[src/rtl/ahb_pkg.sv]
// Shared AHB-Lite types, transfer-size codes and LSU sequencer states.
// Lane helpers used by the load/store controller.
package ahb_pkg;

    typedef enum logic [1:0] {
        HTRANS_IDLE   = 2'b00,
        HTRANS_BUSY   = 2'b01,
        HTRANS_NONSEQ = 2'b10,
        HTRANS_SEQ    = 2'b11
    } htrans_t;

    localparam logic [2:0] SZ_BYTE = 3'b000;
    localparam logic [2:0] SZ_HALF = 3'b001;
    localparam logic [2:0] SZ_WORD = 3'b010;

    typedef enum logic [1:0] {
        ST_IDLE,
        ST_ADDR,
        ST_DATA,
        ST_RESP
    } lsu_state_t;

    // Illegal size codes and sub-word misalignment never reach the bus.
    function automatic logic is_bad_req(input logic [2:0] size, input logic [1:0] addr_lo);
        logic bad;
        bad = 1'b0;
        if (size > SZ_WORD)
            bad = 1'b1;
        else if (size == SZ_HALF && addr_lo[0])
            bad = 1'b1;
        else if (size == SZ_WORD && addr_lo != 2'b00)
            bad = 1'b1;
        return bad;
    endfunction

    // Store data is replicated across lanes so the slave can pick any byte lane.
    function automatic logic [31:0] lane_replicate(input logic [2:0] size, input logic [31:0] d);
        logic [31:0] r;
        case (size)
            SZ_BYTE: r = {4{d[7:0]}};
            SZ_HALF: r = {2{d[15:0]}};
            default: r = d;
        endcase
        return r;
    endfunction

endpackage

[src/rtl/lsu_load_fmt.sv]
// Load formatter: lane shift of hrdata by the byte offset, then sign/zero extension.
// Purely combinational; no latency, no backpressure.
module lsu_load_fmt
    import ahb_pkg::*;
(
    input  logic [1:0]  addr_lo,
    input  logic [2:0]  size,
    input  logic        sgn,
    input  logic [31:0] hrdata,
    output logic [31:0] data
);

    logic [31:0] shifted;

    assign shifted = hrdata >> {addr_lo, 3'b000};

    always_comb begin
        data = shifted;
        case (size)
            SZ_BYTE: data = {{24{sgn & shifted[7]}}, shifted[7:0]};
            SZ_HALF: data = {{16{sgn & shifted[15]}}, shifted[15:0]};
            default: data = shifted;
        endcase
    end

endmodule

[src/rtl/ahb_lsu_ctrl.sv]
// Load/store sequencer: one core request -> one NONSEQ AHB-Lite transfer -> one response pulse.
// Latency: response 3 cycles after accept (+1 per hready-low cycle); 1 cycle for rejected requests.
// Backpressure: req_ready only in IDLE; bus stalls follow hready, at most one transfer outstanding.
module ahb_lsu_ctrl
    import ahb_pkg::*;
#(
    parameter int AW = 32,
    parameter int DW = 32
) (
    input  logic          clk,
    input  logic          rst_n,
    input  logic          req_valid,
    output logic          req_ready,
    input  logic          req_write,
    input  logic [AW-1:0] req_addr,
    input  logic [2:0]    req_size,
    input  logic          req_signed,
    input  logic [DW-1:0] req_wdata,
    output logic          rsp_valid,
    output logic [DW-1:0] rsp_rdata,
    output logic          rsp_err,
    output logic [AW-1:0] haddr,
    output logic [1:0]    htrans,
    output logic          hwrite,
    output logic [2:0]    hsize,
    output logic [DW-1:0] hwdata,
    input  logic [DW-1:0] hrdata,
    input  logic          hready,
    input  logic          hresp
);

    lsu_state_t    state, state_nxt;
    logic          accept;
    logic          bad_req;
    logic          data_done;
    logic          sgn_q;
    logic [DW-1:0] fmt_data;

    assign bad_req   = is_bad_req(req_size, req_addr[1:0]);
    assign data_done = (state == ST_DATA) && hready;

    always_comb begin
        state_nxt = state;
        accept    = 1'b0;
        case (state)
            ST_IDLE: begin
                if (req_valid) begin
                    accept    = 1'b1;
                    state_nxt = bad_req ? ST_RESP : ST_ADDR;
                end
            end
            ST_ADDR: if (hready) state_nxt = ST_DATA;
            // A slave ERROR holds hready low for its first cycle, so waiting on hready covers it.
            ST_DATA: if (hready) state_nxt = ST_RESP;
            ST_RESP: state_nxt = ST_IDLE;
            default: state_nxt = ST_IDLE;
        endcase
    end

    lsu_load_fmt u_load_fmt (
        .addr_lo (haddr[1:0]),
        .size    (hsize),
        .sgn     (sgn_q),
        .hrdata  (hrdata),
        .data    (fmt_data)
    );

    always_ff @(posedge clk or negedge rst_n) begin
        if (!rst_n) begin
            state     <= ST_IDLE;
            req_ready <= 1'b1;
            htrans    <= HTRANS_IDLE;
            haddr     <= '0;
            hwrite    <= 1'b0;
            hsize     <= 3'b000;
            hwdata    <= '0;
            sgn_q     <= 1'b0;
            rsp_valid <= 1'b0;
            rsp_rdata <= '0;
            rsp_err   <= 1'b0;
        end else begin
            state     <= state_nxt;
            req_ready <= (state_nxt == ST_IDLE);
            htrans    <= (state_nxt == ST_ADDR) ? HTRANS_NONSEQ : HTRANS_IDLE;
            rsp_valid <= (state_nxt == ST_RESP);

            // Bus-side latch doubles as request storage; hwdata is loaded early so it is stable all through DATA.
            if (accept && !bad_req) begin
                haddr  <= req_addr;
                hsize  <= req_size;
                hwrite <= req_write;
                sgn_q  <= req_signed;
                if (req_write)
                    hwdata <= lane_replicate(req_size, req_wdata);
            end

            if (accept && bad_req) begin
                rsp_err   <= 1'b1;
                rsp_rdata <= '0;
            end else if (data_done) begin
                rsp_err   <= hresp;
                rsp_rdata <= (hresp || hwrite) ? '0 : fmt_data;
            end
        end
    end

endmodule

[config.mk]
export PLATFORM = asap7
export DESIGN_NAME = ahb_lsu_ctrl
export DESIGN_NICKNAME = d
export VERILOG_FILES = /design/src/rtl/ahb_pkg.sv /design/src/rtl/lsu_load_fmt.sv /design/src/rtl/ahb_lsu_ctrl.sv
export SDC_FILE = /design/constraint.sdc
export NUM_CORES = 1
export LEC_CHECK = 0
export ABC_CLOCK_PERIOD_IN_PS = 540
export BUFFER_PORTS_ARGS = -buffer_cell BUFx3_ASAP7_75t_R
export CAP_MARGIN = 20
export CORE_AREA = 1.2 1.2 17.2 17.4
export CORNER = WC
export CTS_CLUSTER_DIAMETER = 50
export CTS_CLUSTER_SIZE = 30
export DETAILED_ROUTE_END_ITERATION = 10
export DIE_AREA = 0 0 18.4 18.6
export HOLD_SLACK_MARGIN = 15.0
export PLACE_DENSITY = 0.62
export SLEW_MARGIN = 0
export SYNTH_ARGS = -nofsm -noshare
export SYNTH_HDL_FRONTEND = slang
export SYNTH_HIERARCHICAL = 1
export SYNTH_MINIMUM_KEEP_SIZE = 0
export SYNTH_SLANG_ARGS = --single-unit
[constraint.sdc]
# times in ps, capacitances in fF
create_clock -name clk -period 540 [get_ports clk]
set_input_delay 162 -clock clk [delete_from_list [all_inputs] [get_ports clk]]
set_output_delay 162 -clock clk [all_outputs]
set_load 2 [all_outputs]
[asap7_excerpts/config.mk]
# From asap7/config.mk (excerpt)
# A value set with ?= is a default, which the design's own settings replace.
export DONT_USE_CELLS          = *x1p*_ASAP7* *xp*_ASAP7*
export DONT_USE_CELLS          += SDF* ICG*
export IO_PLACER_H             ?= M4
export IO_PLACER_V             ?= M5
export PLACE_DENSITY ?= 0.60
export MIN_ROUTING_LAYER       ?= M2
export MIN_CLK_ROUTING_LAYER   ?= M4
export MAX_ROUTING_LAYER       ?= M7
[asap7_excerpts/tech.lef]
# From asap7/lef/asap7_tech_1x_201209.lef (excerpt)
LAYER M2
  TYPE ROUTING ;
  DIRECTION HORIZONTAL ;
  WIDTH 0.018 ;
  PITCH 0.045 0.036 ;
END M2
LAYER M3
  TYPE ROUTING ;
  DIRECTION VERTICAL ;
  PITCH 0.036 ;
  WIDTH 0.018 ;
END M3
LAYER M4
  TYPE ROUTING ;
  DIRECTION HORIZONTAL ;
  PITCH 0.048 ;
  WIDTH 0.024 ;
END M4
LAYER M5
  TYPE ROUTING ;
  DIRECTION VERTICAL ;
  PITCH 0.048 ;
  WIDTH 0.024 ;
END M5
LAYER M6
  TYPE ROUTING ;
  DIRECTION HORIZONTAL ;
  PITCH 0.064 ;
  WIDTH 0.032 ;
END M6
LAYER M7
  TYPE ROUTING ;
  DIRECTION VERTICAL ;
  PITCH 0.064 ;
  WIDTH 0.032 ;
  TYPE ROUTING ;
  DIRECTION VERTICAL ;
END M7
# From asap7/lef/asap7sc7p5t_28_R_1x_220121a.lef (excerpt)
SITE asap7sc7p5t
  CLASS CORE ;
  SIZE 0.054 BY 0.270 ;
END asap7sc7p5t
[asap7_excerpts/setRC.tcl]
# From asap7/setRC.tcl (excerpt)
# Resistance in kohm and capacitance in fF, per um of wire. Final timing uses extracted values instead.
set_layer_rc -layer M2 -resistance 4.62311E-02 -capacitance 1.84542E-01
set_layer_rc -layer M3 -resistance 3.63251E-02 -capacitance 1.53955E-01
set_layer_rc -layer M4 -resistance 2.03083E-02 -capacitance 1.89434E-01
set_layer_rc -layer M5 -resistance 1.93005E-02 -capacitance 1.71593E-01
set_layer_rc -layer M6 -resistance 1.18619E-02 -capacitance 1.76146E-01
set_layer_rc -layer M7 -resistance 1.25311E-02 -capacitance 1.47030E-01
set_wire_rc -signal -resistance 3.23151E-02 -capacitance 1.73323E-01
set_wire_rc -clock -resistance 5.13971E-02 -capacitance 1.44549E-01
[asap7_excerpts/cells.lib]
/* Excerpt of the cell library that the flow read, with its values unchanged. Cells: for some kinds
   of gate, the type with the most total area after synthesis (run 1). It also covers part of the
   worst setup path after layout (run 1). Delay tables are given for some arcs of that path. All
   files have the units and conditions of the first. Other cells, attributes and tables are omitted.
   */
/* asap7/lib/NLDM/asap7sc7p5t_AO_RVT_SS_nldm_211120.lib.gz */
library (asap7sc7p5t_AO_RVT_SS_nldm_211120) {
  delay_model : table_lookup;
  capacitive_load_unit (1,ff);
  leakage_power_unit : "1pW";
  time_unit : "1ps";
  voltage_unit : "1V";
  input_threshold_pct_fall : 50;
  input_threshold_pct_rise : 50;
  nom_temperature : 100;
  nom_voltage : 0.63;
  output_threshold_pct_fall : 50;
  output_threshold_pct_rise : 50;
  slew_lower_threshold_pct_fall : 10;
  slew_lower_threshold_pct_rise : 10;
  slew_upper_threshold_pct_fall : 90;
  slew_upper_threshold_pct_rise : 90;
  operating_conditions (PVT_0P63V_100C) {
    process : 1;
    temperature : 100;
    voltage : 0.63;
  }
  cell (AO21x1_ASAP7_75t_R) {
    area : 0.08748;
    leakage_power () {
      value : 1595.57;
    }
    pin (Y) {
      direction : output;
      function : "(A1 * A2) + (B)";
      max_capacitance : 46.08;
    }
    pin (A1) {
      direction : input;
      capacitance : 0.514506;
      rise_capacitance : 0.514506;
      fall_capacitance : 0.50706;
    }
    pin (A2) {
      direction : input;
      capacitance : 0.528252;
      rise_capacitance : 0.528014;
      fall_capacitance : 0.528252;
    }
    pin (B) {
      direction : input;
      capacitance : 0.529141;
      rise_capacitance : 0.525341;
      fall_capacitance : 0.529141;
    }
  }
}
/* asap7/lib/NLDM/asap7sc7p5t_INVBUF_RVT_SS_nldm_220122.lib.gz */
library (asap7sc7p5t_INVBUF_RVT_SS_nldm_211120) {
  lu_table_template (delay_template_7x7_x1) {
    variable_1 : input_net_transition;
    variable_2 : total_output_net_capacitance;
  }
  cell (BUFx3_ASAP7_75t_R) {
    area : 0.08748;
    pin (Y) {
      direction : output;
      function : "A";
      max_capacitance : 92.16;
      timing () {
        related_pin : "A";
        timing_sense : positive_unate;
        timing_type : combinational;
        cell_rise (delay_template_7x7_x1) {
          index_1 ("5, 10, 20, 40, 80, 160, 320");
          index_2 ("1.44, 2.88, 5.76, 11.52, 23.04, 46.08, 92.16");
          values ( \
            "21.6123, 25.3873, 32.0785, 44.7256, 69.5331, 118.873, 217.384", \
            "23.3848, 27.1437, 33.8478, 46.5008, 71.3093, 120.657, 219.173", \
            "27.1431, 30.8771, 37.5719, 50.2205, 75.0318, 124.384, 222.905", \
            "33.8486, 37.6256, 44.2903, 56.9299, 81.7746, 131.14, 229.669", \
            "43.5504, 47.4832, 54.324, 67.0602, 91.8163, 141.166, 239.709", \
            "57.0291, 61.3566, 68.4197, 81.1013, 105.991, 155.123, 253.688", \
            "75.1665, 80.082, 87.7301, 100.672, 125.284, 174.562, 273.628" \
          );
        }
      }
    }
    pin (A) {
      direction : input;
      capacitance : 0.587707;
      rise_capacitance : 0.587656;
      fall_capacitance : 0.587707;
    }
  }
  cell (INVx1_ASAP7_75t_R) {
    area : 0.04374;
    leakage_power () {
      value : 707.158;
    }
    pin (Y) {
      direction : output;
      function : "!A";
      max_capacitance : 46.08;
      timing () {
        related_pin : "A";
        timing_sense : negative_unate;
        timing_type : combinational;
        cell_rise (delay_template_7x7_x1) {
          index_1 ("5, 10, 20, 40, 80, 160, 320");
          index_2 ("0.72, 1.44, 2.88, 5.76, 11.52, 23.04, 46.08");
          values ( \
            "9.93603, 14.6233, 23.8787, 42.3144, 79.1168, 152.711, 299.817", \
            "11.7055, 16.4251, 25.6911, 44.1006, 80.8881, 154.471, 301.598", \
            "15.21, 20.0288, 29.3156, 47.7034, 84.4857, 158.116, 305.027", \
            "20.1677, 26.8262, 36.9058, 55.3468, 92.0173, 165.379, 312.396", \
            "26.7299, 36.0015, 49.924, 70.5385, 107.323, 180.453, 327.172", \
            "35.0102, 47.861, 67.3146, 96.2208, 137.845, 211.234, 357.597", \
            "45.5214, 63.2034, 89.6068, 130.32, 188.379, 272.288, 419.513" \
          );
        }
      }
    }
    pin (A) {
      direction : input;
      capacitance : 0.578766;
      rise_capacitance : 0.578766;
      fall_capacitance : 0.578112;
    }
  }
}
/* asap7/lib/NLDM/asap7sc7p5t_SEQ_RVT_SS_nldm_220123.lib */
library (asap7sc7p5t_SEQ_RVT_SS_nldm_220123) {
  lu_table_template (delay_template_7x7) {
    variable_1 : input_net_transition;
    variable_2 : total_output_net_capacitance;
  }
  cell (DFFASRHQNx1_ASAP7_75t_R) {
    area : 0.37908;
    leakage_power () {
      value : 4004.39;
    }
    pin (QN) {
      direction : output;
      function : "IQN";
      max_capacitance : 46.08;
      timing () {
        related_pin : "CLK";
        timing_sense : non_unate;
        timing_type : rising_edge;
        cell_fall (delay_template_7x7) {
          index_1 ("5, 10, 20, 40, 80, 160, 320");
          index_2 ("0.72, 1.44, 2.88, 5.76, 11.52, 23.04, 46.08");
          values ( \
            "80.3453, 89.6984, 103.894, 124.444, 157.11, 215.258, 327.35", \
            "82.1774, 91.5516, 105.75, 126.286, 158.988, 217.08, 329.112", \
            "85.879, 95.2297, 109.433, 129.978, 162.66, 220.817, 332.963", \
            "92.7843, 102.134, 116.347, 136.878, 169.595, 227.733, 339.94", \
            "103.8, 113.186, 127.4, 147.952, 180.674, 238.76, 350.848", \
            "119.48, 128.851, 143.06, 163.615, 196.357, 254.443, 366.515", \
            "141.763, 151.05, 165.217, 185.76, 218.484, 276.574, 388.898" \
          );
        }
      }
    }
    pin (CLK) {
      direction : input;
      capacitance : 0.433982;
      rise_capacitance : 0.433982;
      fall_capacitance : 0.433396;
    }
    pin (D) {
      direction : input;
      capacitance : 0.527811;
      rise_capacitance : 0.527811;
      fall_capacitance : 0.521693;
    }
    pin (RESETN) {
      direction : input;
      capacitance : 0.704025;
      rise_capacitance : 0.704025;
      fall_capacitance : 0.701066;
    }
    pin (SETN) {
      direction : input;
      capacitance : 1.02641;
      rise_capacitance : 1.02641;
      fall_capacitance : 1.0259;
    }
    ff (IQN,IQNN) {
      clear : "!SETN";
      clocked_on : "CLK";
      next_state : "!D";
      preset : "!RESETN";
    }
  }
}
/* asap7/lib/NLDM/asap7sc7p5t_SIMPLE_RVT_SS_nldm_211120.lib.gz */
library (asap7sc7p5t_SIMPLE_RVT_SS_nldm_211120) {
  cell (AND2x2_ASAP7_75t_R) {
    area : 0.08748;
    leakage_power () {
      value : 2258.46;
    }
    pin (Y) {
      direction : output;
      function : "(A * B)";
      max_capacitance : 92.16;
    }
    pin (A) {
      direction : input;
      capacitance : 0.447496;
      rise_capacitance : 0.447496;
      fall_capacitance : 0.437154;
    }
    pin (B) {
      direction : input;
      capacitance : 0.490388;
      rise_capacitance : 0.489888;
      fall_capacitance : 0.490388;
    }
  }
  cell (NAND2x1_ASAP7_75t_R) {
    area : 0.08748;
    leakage_power () {
      value : 1019.9;
    }
    pin (Y) {
      direction : output;
      function : "(!A) + (!B)";
      max_capacitance : 46.08;
    }
    pin (A) {
      direction : input;
      capacitance : 0.924899;
      rise_capacitance : 0.924899;
      fall_capacitance : 0.89242;
    }
    pin (B) {
      direction : input;
      capacitance : 0.924444;
      rise_capacitance : 0.924352;
      fall_capacitance : 0.924444;
    }
  }
}
== The excerpt's cells in the synthesized netlist (run 1) ==
Cells by type
  DFFASRHQNx1: number 107, area of all instances 40.562 µm²
  AO21x1: number 107, area of all instances 9.360 µm²
  AND2x2: number 85, area of all instances 7.436 µm²
  INVx1: number 131, area of all instances 5.730 µm²
  NAND2x1: number 32, area of all instances 2.799 µm²
  BUFx3: number 30, area of all instances 2.624 µm²
  types not in the excerpt (24): number 171, area of all instances 19.071 µm²
  all cells: number 663, area of all instances 87.582 µm²

== Worst setup path after layout (run 1), arc by arc ==
With extracted wires. A load is pins plus wire; the timer also models wire resistance, so a delay can differ from the table's value at that load.
Launch
  path type: reg2out
  clock arrival at the launching flip-flop: 98.2 ps
Arcs
  DFFASRHQNx1: timing arc CLK -> QN, edge in and out rise -> fall, input wire delay 0.0 ps, input transition 47.5 ps, fanout 1, load capacitance 0.62 fF, cell delay 93.5 ps, arrival at the output 191.7 ps
  INVx1: timing arc A -> Y, edge in and out fall -> rise, input wire delay 0.0 ps, input transition 32.9 ps, fanout 5, load capacitance 3.15 fF, cell delay 35.8 ps, arrival at the output 227.5 ps
  BUFx3: timing arc A -> Y, edge in and out rise -> rise, input wire delay 0.1 ps, input transition 52.6 ps, fanout 24, load capacitance 15.71 fF, cell delay 66.0 ps, arrival at the output 293.6 ps
  BUFx3: timing arc A -> Y, edge in and out rise -> rise, input wire delay 6.9 ps, input transition 88.9 ps, fanout 1, load capacitance 2.17 fF, cell delay 47.0 ps, arrival at the output 347.5 ps
At the end point
  data arrival time: 347.7 ps
  required time: 378.0 ps
  slack: 30.3 ps

==> results of run 1 <==
==> final cells by class <==
| cell class | count | area, µm² |
|---|---|---|
| Fill cell | 1360 | 143 |
| Sequential cell | 107 | 40.6 |
| Multi-Input combinational cell | 349 | 34.8 |
| Timing Repair Buffer | 227 | 20.1 |
| Inverter | 132 | 5.80 |
| Tie cell | 108 | 4.72 |
| Tap cell | 118 | 3.44 |
| Clock buffer | 12 | 1.24 |
| Clock inverter | 3 | 0.292 |
==> layout by cell type, fill, tap and decap left out <==
cell type,n
AO21x2_ASAP7_75t_R,1
AND5x2_ASAP7_75t_R,1
AO211x2_ASAP7_75t_R,3
INVx1_ASAP7_75t_R,130
OR2x2_ASAP7_75t_R,2
NOR3x1_ASAP7_75t_R,1
BUFx3_ASAP7_75t_R,211
NOR2x1_ASAP7_75t_R,6
TIELOx1_ASAP7_75t_R,1
AOI211x1_ASAP7_75t_R,8
NOR2x2_ASAP7_75t_R,1
AOI22x1_ASAP7_75t_R,1
OR4x1_ASAP7_75t_R,1
OA21x2_ASAP7_75t_R,25
OAI21x1_ASAP7_75t_R,1
BUFx2_ASAP7_75t_R,10
AO221x1_ASAP7_75t_R,16
DFFASRHQNx1_ASAP7_75t_R,107
INVx6_ASAP7_75t_R,1
AND2x4_ASAP7_75t_R,1
AO32x1_ASAP7_75t_R,32
BUFx4_ASAP7_75t_R,9
INVx2_ASAP7_75t_R,2
AO21x1_ASAP7_75t_R,106
AND3x1_ASAP7_75t_R,12
AND2x2_ASAP7_75t_R,85
INVx5_ASAP7_75t_R,1
BUFx6f_ASAP7_75t_R,4
OA211x2_ASAP7_75t_R,10
NAND2x1_ASAP7_75t_R,32
NAND3x1_ASAP7_75t_R,1
TIEHIx1_ASAP7_75t_R,107
BUFx5_ASAP7_75t_R,4
OR3x1_ASAP7_75t_R,3
BUFx8_ASAP7_75t_R,1
INVx3_ASAP7_75t_R,1
==> cell usage after synthesis, drive strengths merged <==
master	count	area (µm²)
AOI211	8	1.40
NAND3	1	0.160
OAI21	1	0.117
TIEHI	1	0.0437
AND5	1	0.292
AND3	12	1.05
DFFASRHQN	107	40.6
NOR2	7	0.671
AO211	3	0.700
INV	132	5.79
OA211	10	1.17
AO32	32	3.73
OR2	2	0.175
AO221	16	2.33
OR4	1	0.102
AO21	107	9.36
AOI22	1	0.146
AND2	86	7.58
OR3	3	0.262
NOR3	1	0.160
OA21	25	2.55
NAND2	32	2.80
BUF	73	6.39
TIELO	1	0.0437
==> state kept, by name, indices dropped and copies added, names as in the netlist, 2 cells and up <==
register	cells
hwdata	32
state	2
hsize	3
rsp_rdata	32
haddr	32
==> path summary, 6_finish.rpt <==
path	cells after the start	slack (ps)	endpoint
worst max-delay path	3	30	haddr[0]
worst min-delay path	1	77	hwdata[22]
worst max register to register	6	74	rsp_rdata[31]
worst min register to register	1	88	rsp_err
max in group asynchronous	2	320	rsp_rdata[8]
min in group clk	2	83	haddr[30]
==> worst max-delay path: cells and delay by family (launching register included) <==
kind                   cells  cell delay (ps)
buffers and inverters      3              149
DFF                        1               93
==> power by group through the flow <==
stage | combinational [mW] | clock (mW) | sequential [mW]
CTS | 0.533 | 0.0963 | 0.309
floorplan | 0.389 | 0 | 0.310
detailed placement | 0.532 | 0 | 0.314
finish | 0.528 | 0.0949 | 0.309
global route | 0.558 | 0.102 | 0.313
global placement | 0.531 | 0 | 0.313
==> kinds of logic (layout without fill, tap and decap cells) <==
| group | after synthesis | count (layout) | share of synthesized area [%] |
|---|---|---|---|
| flops | 107 | 107 | 46.3 |
| other cells | 2 | 108 | 0.0999 |
| compound gates | 203 | 203 | 24.6 |
| simple gates | 146 | 146 | 15.1 |
| buf+inv | 205 | 374 | 13.9 |
==> routing by layer <==
metal	track usage, %	vias up	share of wire [%]
M7	0	-	0
M6	0	2	0
M5	3.40	2	6.0
M4	4.65	114	14
M3	13.4	487	41
M2	18.5	3635	39
M1	-	2561	-
==> per-stage QoR <==
stage / cells / cell area [µm²] / total power, mW / hold slack, ps / setup WS, ps
after floorplan: 769 / 92.2 / 0.698 / 83.5 / 82.0
final: 1056 / 111 / 0.932 / 77.1 / 30.3
after global placement: 1041 / 109 / 0.844 / 88.3 / 47.7
after detailed placement: 1041 / 109 / 0.846 / 88.3 / 46.5
after CTS: 1056 / 111 / 0.939 / 79.6 / 7.59
after global routing: 1056 / 111 / 0.972 / 73.5 / 12.4
==> what timing repair did <==
item | 4_1_cts | 5_1_grt
hold endpoints to repair | 0 | 0
endpoints found under the setup margin | 0 | 1
gates resized for setup | 0 | 1
==> results.txt, run 1 <==
The net total in the final layout came out at 1040. Buffers inserted to repair hold after CTS numbered 0. The flow ran to the end, and the final reports show no timing, DRC or antenna violations. The area enclosed by the die boundary is between 300 and 400 µm². Setup repair after global routing left no endpoint under its margin. The post-synthesis to final-layout area growth is 26.7%.

The maximum fanout along the worst path is 24. The post-route fraction of the period consumed by the critical path came out at 94.4%. The total routing resource utilization after global routing came out at under 10%. At the worst endpoint, the arrival time is 348 ps. The pin count of the biggest net entering global routing is 55.

The static leakage is about 1200 nW. Sequential elements use a little under half of the synthesized area. The switching power summed over all nets is approximately 0.34 mW. The estimated wirelength of the detail-placed design is roughly 1700 µm. After clock tree synthesis, the clock-pin slew on the worst setup and hold paths is between 40 and 50 ps. For the worst-skew pair, the clock arrives at the later sink with an insertion delay of between 90 and 100 ps.

The initial detailed-routing violation count is between 200 and 250. The number of routed nets with antenna violations is 0. Among all stages on the critical path, the largest delay is contributed by DFFASRHQNx1_ASAP7_75t_R. The number of max-cap violations came out at 0.

The peak clock frequency supported by timing came out at slightly below 2 GHz. The worst-case vdd ir drop is ~2300 µV. The total of buffers placed on input and output ports is 209. Synthesis handed over a netlist of 663 instances. Tracing the worst setup path back leads to its startpoint at haddr[0]. The tightest min-delay check is of the primary input to asynchronous set/reset pin type. The critical path launch point type is a flop. The combinational share of power is between 50% and 60%. The width of the die is approximately 18 µm. The die span in y is roughly 19 µm. The part of the total power dissipated in sequential elements came out at 33.1%. The pin slew with the least headroom to its limit came out at about 170 ps. Wire segments on M4 add up to about 310 µm in the final route.

The antenna diode count came out at 0. The flip-flop and latch count after synthesis is 107. The final layout contains routed wiring with a total length of 2270 µm. The pre-antenna-repair detailed-routing pass consisted of 4 iterations. The effective utilization at floorplan came out at roughly a third.

The number of clock sinks seen by CTS is approximately 110. A synthesized cell averages 0.132 µm². The mean number of vias per cell came out at ~6.4. The via count of the first global-routing pass came out at ~6300.

The via total after detailed routing is a little under 7000. The final core utilization came out at a little over two fifths. The cell-internal power is 0.587 mW.

In this run the power density over the cells is roughly 8400 nW/µm². Summed over all failing endpoints, the final setup total negative slack is 0 ps. In this design, the stage delay of the slowest critical-path cell is just over 90 ps. The minimum clock period came out at between 500 and 600 ps. The worst-case headroom to the max-slew limit is a little under half. The routed design uses about 930 µm of M3 wire. The number of distinct library cells after synthesis came out at 30.

The switching power as a share of total power came out at 36.9%. The hold violation count in the final report came out at 0. The total of endpoints with negative setup slack in the final report came out at 0. Once the clock tree was built, the setup fixing pass inserted 0 buffers. The setup path with the least slack is of type flop to output pin. The critical path goes through INVx1 -> BUFx3 -> BUFx3. The clock network power share came out at 10.2%.

The maximum level of the CTS H-tree came out at 3. The first global-routing pass estimated between 3000 and 4000 µm of wire. The number of warnings printed during yosys synthesis is 33. The row count came out at between 50 and 60. The maximum clock path buffer count came out at 2.

For the worst setup path, the data required time is roughly 380 ps. The maximum clock skew at final layout is 7.68 ps. After detailed routing, the wire length on M2 is 894 µm. STA classifies the critical path endpoint as an output pin. The tree is rooted in a BUFx4_ASAP7_75t_R.

The core region area came out at ~250 µm². The count of unresolved DRC violations after routing came out at 0. Among the stages of the critical path, the cell type that occurs most often is BUFx3_ASAP7_75t_R.

The detailed-route wire length per cell came out at around 2.2 µm. In this run the critical register-to-register path is launched from haddr[0]. The layout cell share with drive strength beyond 1 is between 30% and 40%. The final-report max-slew violation count is 0.

TritonCTS built the clock tree. The combined area of all synthesized cells is ~88 µm². The sum of overflow across all layers after global routing is 0. Pin placement for this block handled roughly 210 I/O pins. The global placement routability congestion came out at between 0.5 and 0.6. The number of CTS-inserted buffers came out at 9.
(Power assumes the default switching activity.)
==> run 2, diff against run 1 <==
--- a/config.mk
+++ b/config.mk
@@ -5,15 +5,15 @@
 export SDC_FILE = /design/constraint.sdc
 export NUM_CORES = 1
 export LEC_CHECK = 0
-export ABC_CLOCK_PERIOD_IN_PS = 540
+export ABC_CLOCK_PERIOD_IN_PS = 530
 export BUFFER_PORTS_ARGS = -buffer_cell BUFx3_ASAP7_75t_R
 export CAP_MARGIN = 20
-export CORE_AREA = 1.2 1.2 17.2 17.4
+export CORE_AREA = 1.2 1.2 20.3 14.8
 export CORNER = WC
 export CTS_CLUSTER_DIAMETER = 50
 export CTS_CLUSTER_SIZE = 30
 export DETAILED_ROUTE_END_ITERATION = 10
-export DIE_AREA = 0 0 18.4 18.6
+export DIE_AREA = 0 0 21.5 16
 export HOLD_SLACK_MARGIN = 15.0
 export PLACE_DENSITY = 0.62
 export SLEW_MARGIN = 0
==> constraint.sdc (replaced) <==
# times in ps, capacitances in fF
create_clock -name clk -period 530 [get_ports clk]
set_input_delay 159 -clock clk [delete_from_list [all_inputs] [get_ports clk]]
set_output_delay 159 -clock clk [all_outputs]
set_load 2 [all_outputs]
==> results.txt, run 2 (synthesis results as in run 1) <==
The run finished with clean final reports. The number of filler instances in the final layout came to 1330 (-2.2%). The I/O pin count came to 211 (unchanged).

The sum of overflow across all layers after global routing came out at 0 (unchanged). The start-to-end type of the worst setup path is flop to output pin. Setup repair after global routing left no endpoint under its margin. For this design, the slowest cell found on the critical path is DFFASRHQNx1_ASAP7_75t_R.

The net total in the final layout is 1040 (unchanged). The mean number of vias per cell is 6.68 (+3.7%). The width of the die was 21.5 µm (+17%).

The estimated wirelength of the detail-placed design came out at 1840 µm (+6.0%). In the final layout, the registers with the most flip-flops are haddr: 32 flops, hwdata: 32 flops, rsp_rdata: 32 flops. The initial detailed-routing violation count is 158 (-28%). The pin slew with the least headroom to its limit came out at 231 ps (+62.1 ps).

The core region area came to 251 µm² (-0.90%). The number of setup buffers added after CTS was 0 (unchanged). The final total negative setup slack came to 0 ps (unchanged). The total detailed-routing wirelength is 2350 µm (+3.6%).

The static leakage was 1170 nW (+0.38%). The post-cts sizing count is 0 (unchanged). The number of hold-repair buffers added at the cts stage is 0 (unchanged). The total of endpoints with negative setup slack in the final report came out at 0 (unchanged). The clock latency reported for the late side of the worst-skew pair was 99 ps (+2 ps). The detailed-route wire length per cell is 2.27 µm (+5.6%). The antenna diode count is 0 (unchanged).

The maximum level of the CTS H-tree came out at 3 (unchanged). The global-route wire length before repair was 3490 µm (+0.72%). The power density of the placed cells is 8630 nW/µm² (+2.8%). The total of buffers placed on input and output ports is 209 (unchanged).

The layout cell share with drive strength beyond 1 came out at 39.8% (unchanged). The kind of cell with the highest combined delay along the critical path is buffers and inverters. The register area was 40.6 µm² (unchanged). The via count of the first global-routing pass came out at 6112 (-3.1%).

The delay of the slowest cell on the worst path came out at 95 ps (about the same). The maximum clock skew at final layout is 7.71 ps (+0.0336 ps). The count of unresolved DRC violations after routing is 0 (unchanged).

The row count is 49 (-17%). The number of max-cap violations came out at 0 (unchanged). The post-synthesis to final-layout area growth came out at 26.1%.

STA classifies the critical path endpoint as an output pin. The multi-input logic area came out at 34.8 µm² (unchanged). The effective utilization at floorplan was 34.8% (+0.31 points). The worst slack on hold paths is 62.9 ps (-14.2 ps). The post-route fraction of the period consumed by the critical path is 89.9%. The final-report max-slew violation count came out at 0 (unchanged). The tightest min-delay check is of the primary input to asynchronous set/reset pin type. The critical path goes through INVx1 -> BUFx5 -> BUFx3. The global placement routability congestion is 0.565 (+7.7%). The number of routed nets with antenna violations came out at 0 (unchanged). The data required time at the worst endpoint was 371 ps (-7 ps). The critical path launch point type is a flop.

The hold violation count in the final report is 0 (unchanged). The area enclosed by the die boundary came to 344 µm² (+0.51%). The number of clock sinks seen by CTS came out at 107 (unchanged). The maximum fanout along the worst path came out at 27 (+13%). The clock-pin slew on the worst setup and hold paths came out at 44 ps (-4 ps).

The worst-case vdd ir drop came out at 2200 µV (-2.2%). The minimum clock period came out at between 400 and 500 ps. Derived from the worst setup path, the maximum achievable clock frequency is ~2.1 GHz. The number of buffer and inverter instances along the worst setup path came out at 3 (unchanged). The number of iterations in the first detailed-routing pass was 4 (unchanged). The top cell types in the final layout, fill and taps aside, are BUFx3_ASAP7_75t_R (210), INVx1_ASAP7_75t_R (130), DFFASRHQNx1_ASAP7_75t_R (107), TIEHIx1_ASAP7_75t_R (107), AO21x1_ASAP7_75t_R (106). The library cell used most frequently in the layout, excluding fill and tap cells, is BUFx3_ASAP7_75t_R. The via total after detailed routing came out at 6917 (+1.7%). The die span in y is 16 µm (-14%). TritonCTS built the clock tree. The number of CTS-inserted buffers came out at 9 (unchanged). The master cell of the clock root buffer is BUFx4_ASAP7_75t_R.

The data arrival time of the critical path came out at 317 ps (-30 ps). The worst-case headroom to the max-slew limit came out at 27.7% (-19 points). The maximum clock path buffer count is 2 (unchanged).

The total routing resource utilization after global routing came out at 8.13% (+0.14 points). The pin count of the biggest net entering global routing is 61 (+11%).
-- run 2: cell count changes in the layout (fill, tap and decap cells not counted) --
| cell | delta |
|---|---|
| INVx5_ASAP7_75t_R | -1 |
| INVx3_ASAP7_75t_R | -1 |
| BUFx6f_ASAP7_75t_R | +2 |
| BUFx2_ASAP7_75t_R | -1 |
| INVx4_ASAP7_75t_R | +2 |
| BUFx3_ASAP7_75t_R | -1 |
-- run 2: final cells by class --
type / instances / area share [%]
Sequential cell: 107 / 36.7
Multi-Input combinational cell: 349 / 31.5
Timing Repair Buffer: 227 / 18.3
Inverter: 132 / 5.25
Tie cell: 108 / 4.28
Tap cell: 98 / 2.59
Clock buffer: 12 / 1.12
Clock inverter: 3 / 0.264
-- run 2: per-layer routing --
layer	global-route usage (%)	routed length (µm)
M2	19.8	949
M3	13.0	946
M4	4.64	312
M5	3.19	146
M6	0	0
M7	0	0
-- run 2: path summary, 6_finish.rpt --
check,startpoint,to,slack [ps],depth (start not counted)
worst min register to register,rsp_err,rsp_err,88,1
max in group asynchronous,rst_n,haddr[20],266,2
min in group clk,hresp,rsp_err,81,3
worst min-delay path,rst_n,hwdata[24],63,1
worst max-delay path,haddr[0],haddr[0],54,3
worst max register to register,haddr[1],rsp_rdata[16],80,6
-- run 2: stage by stage --
step / total power [mW] / cells / util [%] / setup WS, ps / instance area [µm²]
final: 0.954 / 1036 / 43.9 / 53.6 / 110
after global routing: 0.995 / 1036 / 43.9 / 28.0 / 110
after CTS: 0.962 / 1036 / 43.9 / 42.1 / 110
after detailed placement: 0.866 / 1021 / 43.3 / 45.0 / 109
after global placement: 0.865 / 1021 / 43.3 / 46.8 / 109
after floorplan: 0.712 / 769 / - / 75.0 / 92.2
-- run 2: where the power goes --
group / switching [mW] / internal, mW
Combinational: 0.258 / 0.284
Sequential: 0.0338 / 0.281
Clock: 0.0609 / 0.0346
-- run 2: worst register-to-register path, delay by kind of cell, from the launching register on --
kind / cells / stage delay (ps)
flops: 1 / 92
buf+inv: 2 / 99
compound gates: 4 / 256
==> run 3, diff against run 2 <==
--- a/config.mk
+++ b/config.mk
@@ -8,6 +8,8 @@
 export ABC_CLOCK_PERIOD_IN_PS = 530
 export BUFFER_PORTS_ARGS = -buffer_cell BUFx3_ASAP7_75t_R
 export CAP_MARGIN = 20
+export CELL_PAD_IN_SITES_DETAIL_PLACEMENT = 1
+export CELL_PAD_IN_SITES_GLOBAL_PLACEMENT = 1
 export CORE_AREA = 1.2 1.2 20.3 14.8
 export CORNER = WC
 export CTS_CLUSTER_DIAMETER = 50
@@ -15,7 +17,7 @@
 export DETAILED_ROUTE_END_ITERATION = 10
 export DIE_AREA = 0 0 21.5 16
 export HOLD_SLACK_MARGIN = 15.0
-export PLACE_DENSITY = 0.62
+export PLACE_DENSITY = 0.76
 export SLEW_MARGIN = 0
 export SYNTH_ARGS = -nofsm -noshare
 export SYNTH_HDL_FRONTEND = slang
==> results.txt, run 3 (synthesis results as in run 1) <==
The detailed-route wire length per cell was 2.31 µm (+1.8%). The final-report max-slew violation count was 0 (unchanged). The hold violation count in the final report came out at 0 (unchanged).

The maximum clock path buffer count came out at 2 (unchanged). The tightest min-delay check is of the primary input to asynchronous set/reset pin type. The top cell types in the final layout, fill and taps aside, are BUFx3_ASAP7_75t_R (211), INVx1_ASAP7_75t_R (130), DFFASRHQNx1_ASAP7_75t_R (107), TIEHIx1_ASAP7_75t_R (107), AO21x1_ASAP7_75t_R (106). The startpoint of the worst register-to-register path is haddr[0]. The post-synthesis to final-layout area growth came out at 26.3%. The clock latency reported for the late side of the worst-skew pair is 101 ps (about the same).

The number of clock sinks seen by CTS is 107 (unchanged). The number of CTS-inserted buffers was 9 (unchanged). The width of the die was 21.5 µm (unchanged). The core region area is 251 µm² (unchanged). The area enclosed by the die boundary came out at 344 µm² (unchanged). The final cell count without fillers came out at 1035 (-0.097%). The antenna diode count came out at 0 (unchanged). The clock-pin slew on the worst setup and hold paths is 48 ps (+5 ps). The power density of the placed cells came out at 8690 nW/µm² (+0.64%).

By startpoint and endpoint, the worst setup path is classified as flop to output pin. The initial detailed-routing violation count came out at 171 (+8.2%). The total of buffers placed on input and output ports is 209 (unchanged).

The library cell used most frequently in the layout, excluding fill and tap cells, is BUFx3_ASAP7_75t_R. The layout cell share with drive strength beyond 1 came to 39.7% (-0.064 points). The die span in y is 16 µm (unchanged). The total of endpoints with negative setup slack in the final report is 0 (unchanged). The post-route fraction of the period consumed by the critical path was 95.2% (+5.3 points). The pin slew with the least headroom to its limit is 176 ps (-55.0 ps). The total detailed-routing wirelength was 2390 µm (+1.7%). The sum of overflow across all layers after global routing was 0 (unchanged). The number of filler instances in the final layout is 1716 (+29%).

The count of unresolved DRC violations after routing came to 0 (unchanged). The minimum setup slack in the final design came out at 25.3 ps (-28.3 ps). The placed cell count came out at 1019 (-0.20%). The number of iterations in the first detailed-routing pass was 4 (unchanged). The maximum clock skew at final layout came to 7.06 ps (-0.653 ps). Setup repair after global routing left no endpoint under its margin.

The mean number of vias per cell came out at 6.56 (-1.7%). The kind of end point of the critical path is an output pin. The effective utilization at floorplan is 34.8% (unchanged). The worst setup slack before clock tree synthesis is 14.1 ps (-30.9 ps). The row count is 49 (unchanged).

TritonCTS built the clock tree. The peak clock frequency supported by timing is 1.98 GHz (-5.6%). The pin count of the biggest net entering global routing was 39 (-36%). The estimated wirelength of the detail-placed design came out at 1890 µm (+2.8%). The flow ran to the end, and the final reports show no timing, DRC or antenna violations.

STA classifies the critical path startpoint as a flop. The net total in the final layout is 1038 (-0.19%). The I/O pin count was 211 (unchanged). The via count of the first global-routing pass came to 6485 (+6.1%). In the final layout, the registers with the most flip-flops are haddr: 32 flops, hwdata: 32 flops, rsp_rdata: 32 flops. The static leakage is 1170 nW (-0.32%). The data required time at the worst endpoint came to 371 ps (about the same).

The end of the worst register-to-register path is rsp_rdata[18]. The minimum clock period came out at 505 ps (+28.3 ps). The maximum fanout along the worst path came out at 23 (-15%). The via total after detailed routing is 6794 (-1.8%). The maximum level of the CTS H-tree is 3 (unchanged).

The number of max-cap violations came out at 0 (unchanged). The cell sitting at the root of the clock tree is a BUFx4_ASAP7_75t_R. The worst slack on hold paths is 65.8 ps (+2.85 ps). The total routing resource utilization after global routing was 8.41% (+0.28 points). The slack of the worst reg-to-reg path came out at 43 ps (-37 ps).

The final total negative setup slack was 0 ps (unchanged). The number of hold-repair buffers added at the cts stage came out at 0 (unchanged). The global placement routability congestion is 0.555 (-1.7%). The global-route wire length before repair is 3630 µm (+3.9%). The number of routed nets with antenna violations is 0 (unchanged).

The data arrival time of the critical path is 346 ps (+28 ps). The worst reg2reg path depth came out at 6 (unchanged). The worst-case vdd ir drop came out at 1980 µV (-9.9%). The overall power consumption was 0.961 mW (+0.76%). The worst-case headroom to the max-slew limit was 44.9% (+17 points).
==> run 3: cell types whose count changed in the layout (fill, tap and decap cells not counted), sizes merged <==
cell and delta:
CKINVDC +1, BUF -3, INV +1
==> run 3: worst max path at each step <==
stage               cells past startpoint  slack [ps]             to        start
finish                                  3          25       haddr[0]     haddr[0]
global route                            3           1       haddr[0]     haddr[0]
CTS                                     3           6       haddr[0]     haddr[0]
detailed placement                      5          14  rsp_rdata[30]  req_addr[0]
global placement                        5          19  rsp_rdata[13]  req_addr[0]
floorplan                               6          75      hwdata[6]  req_addr[1]
==> run 3: layout make-up <==
class	count	area, µm²	share of cell area [%]
clock buffers	11	1.33	1.20
tie cells	108	4.72	4.27
repair buffers	225	19.8	17.9
flip-flops and latches	107	40.6	36.7
multi-input cells	349	34.8	31.4
well taps	98	2.86	2.58
inverters	132	5.80	5.25
clock inverters	5	0.714	0.646
==> run 3: worst max-delay path: stages (launching register included) <==
cell and delay, ps:
DFFASRHQNx1_ASAP7_75t_R 94, INVx1_ASAP7_75t_R 45, BUFx4f_ASAP7_75t_R 61, BUFx3_ASAP7_75t_R 41
==> run 3: routing by layer <==
metal / share of wire (%) / routed length (µm) / up-vias / global-route usage [%]
M7: 0 / 0 / - / 0
M6: 0 / 0 / 0 / 0
M5: 6.0 / 144 / 0 / 3.25
M4: 12 / 286 / 138 / 5.06
M3: 41 / 977 / 398 / 13.9
M2: 41 / 984 / 3700 / 19.7
M1: - / - / 2558 / -
==> run 3: through the flow <==
stage / cell area [µm²] / util (%)
floorplan: 92.2 / -
global placement: 109 / 43.2
detailed placement: 109 / 43.2
CTS: 111 / 44.0
global route: 111 / 44.0
finish: 111 / 44.0
==> run 3: repair_timing <==
action                     CTS  global route
setup endpoints to repair    1             1
setup buffers                0             0
resized for setup            1             1
gates cloned                 0             0
pin swaps                    0             0
==> run 3: where the power goes <==
group,switching (mW),internal [mW],total [mW]
registers,0.0338,0.281,0.315
clock network,0.0652,0.0414,0.107
logic,0.258,0.281,0.540
total,0.357,0.603,0.961
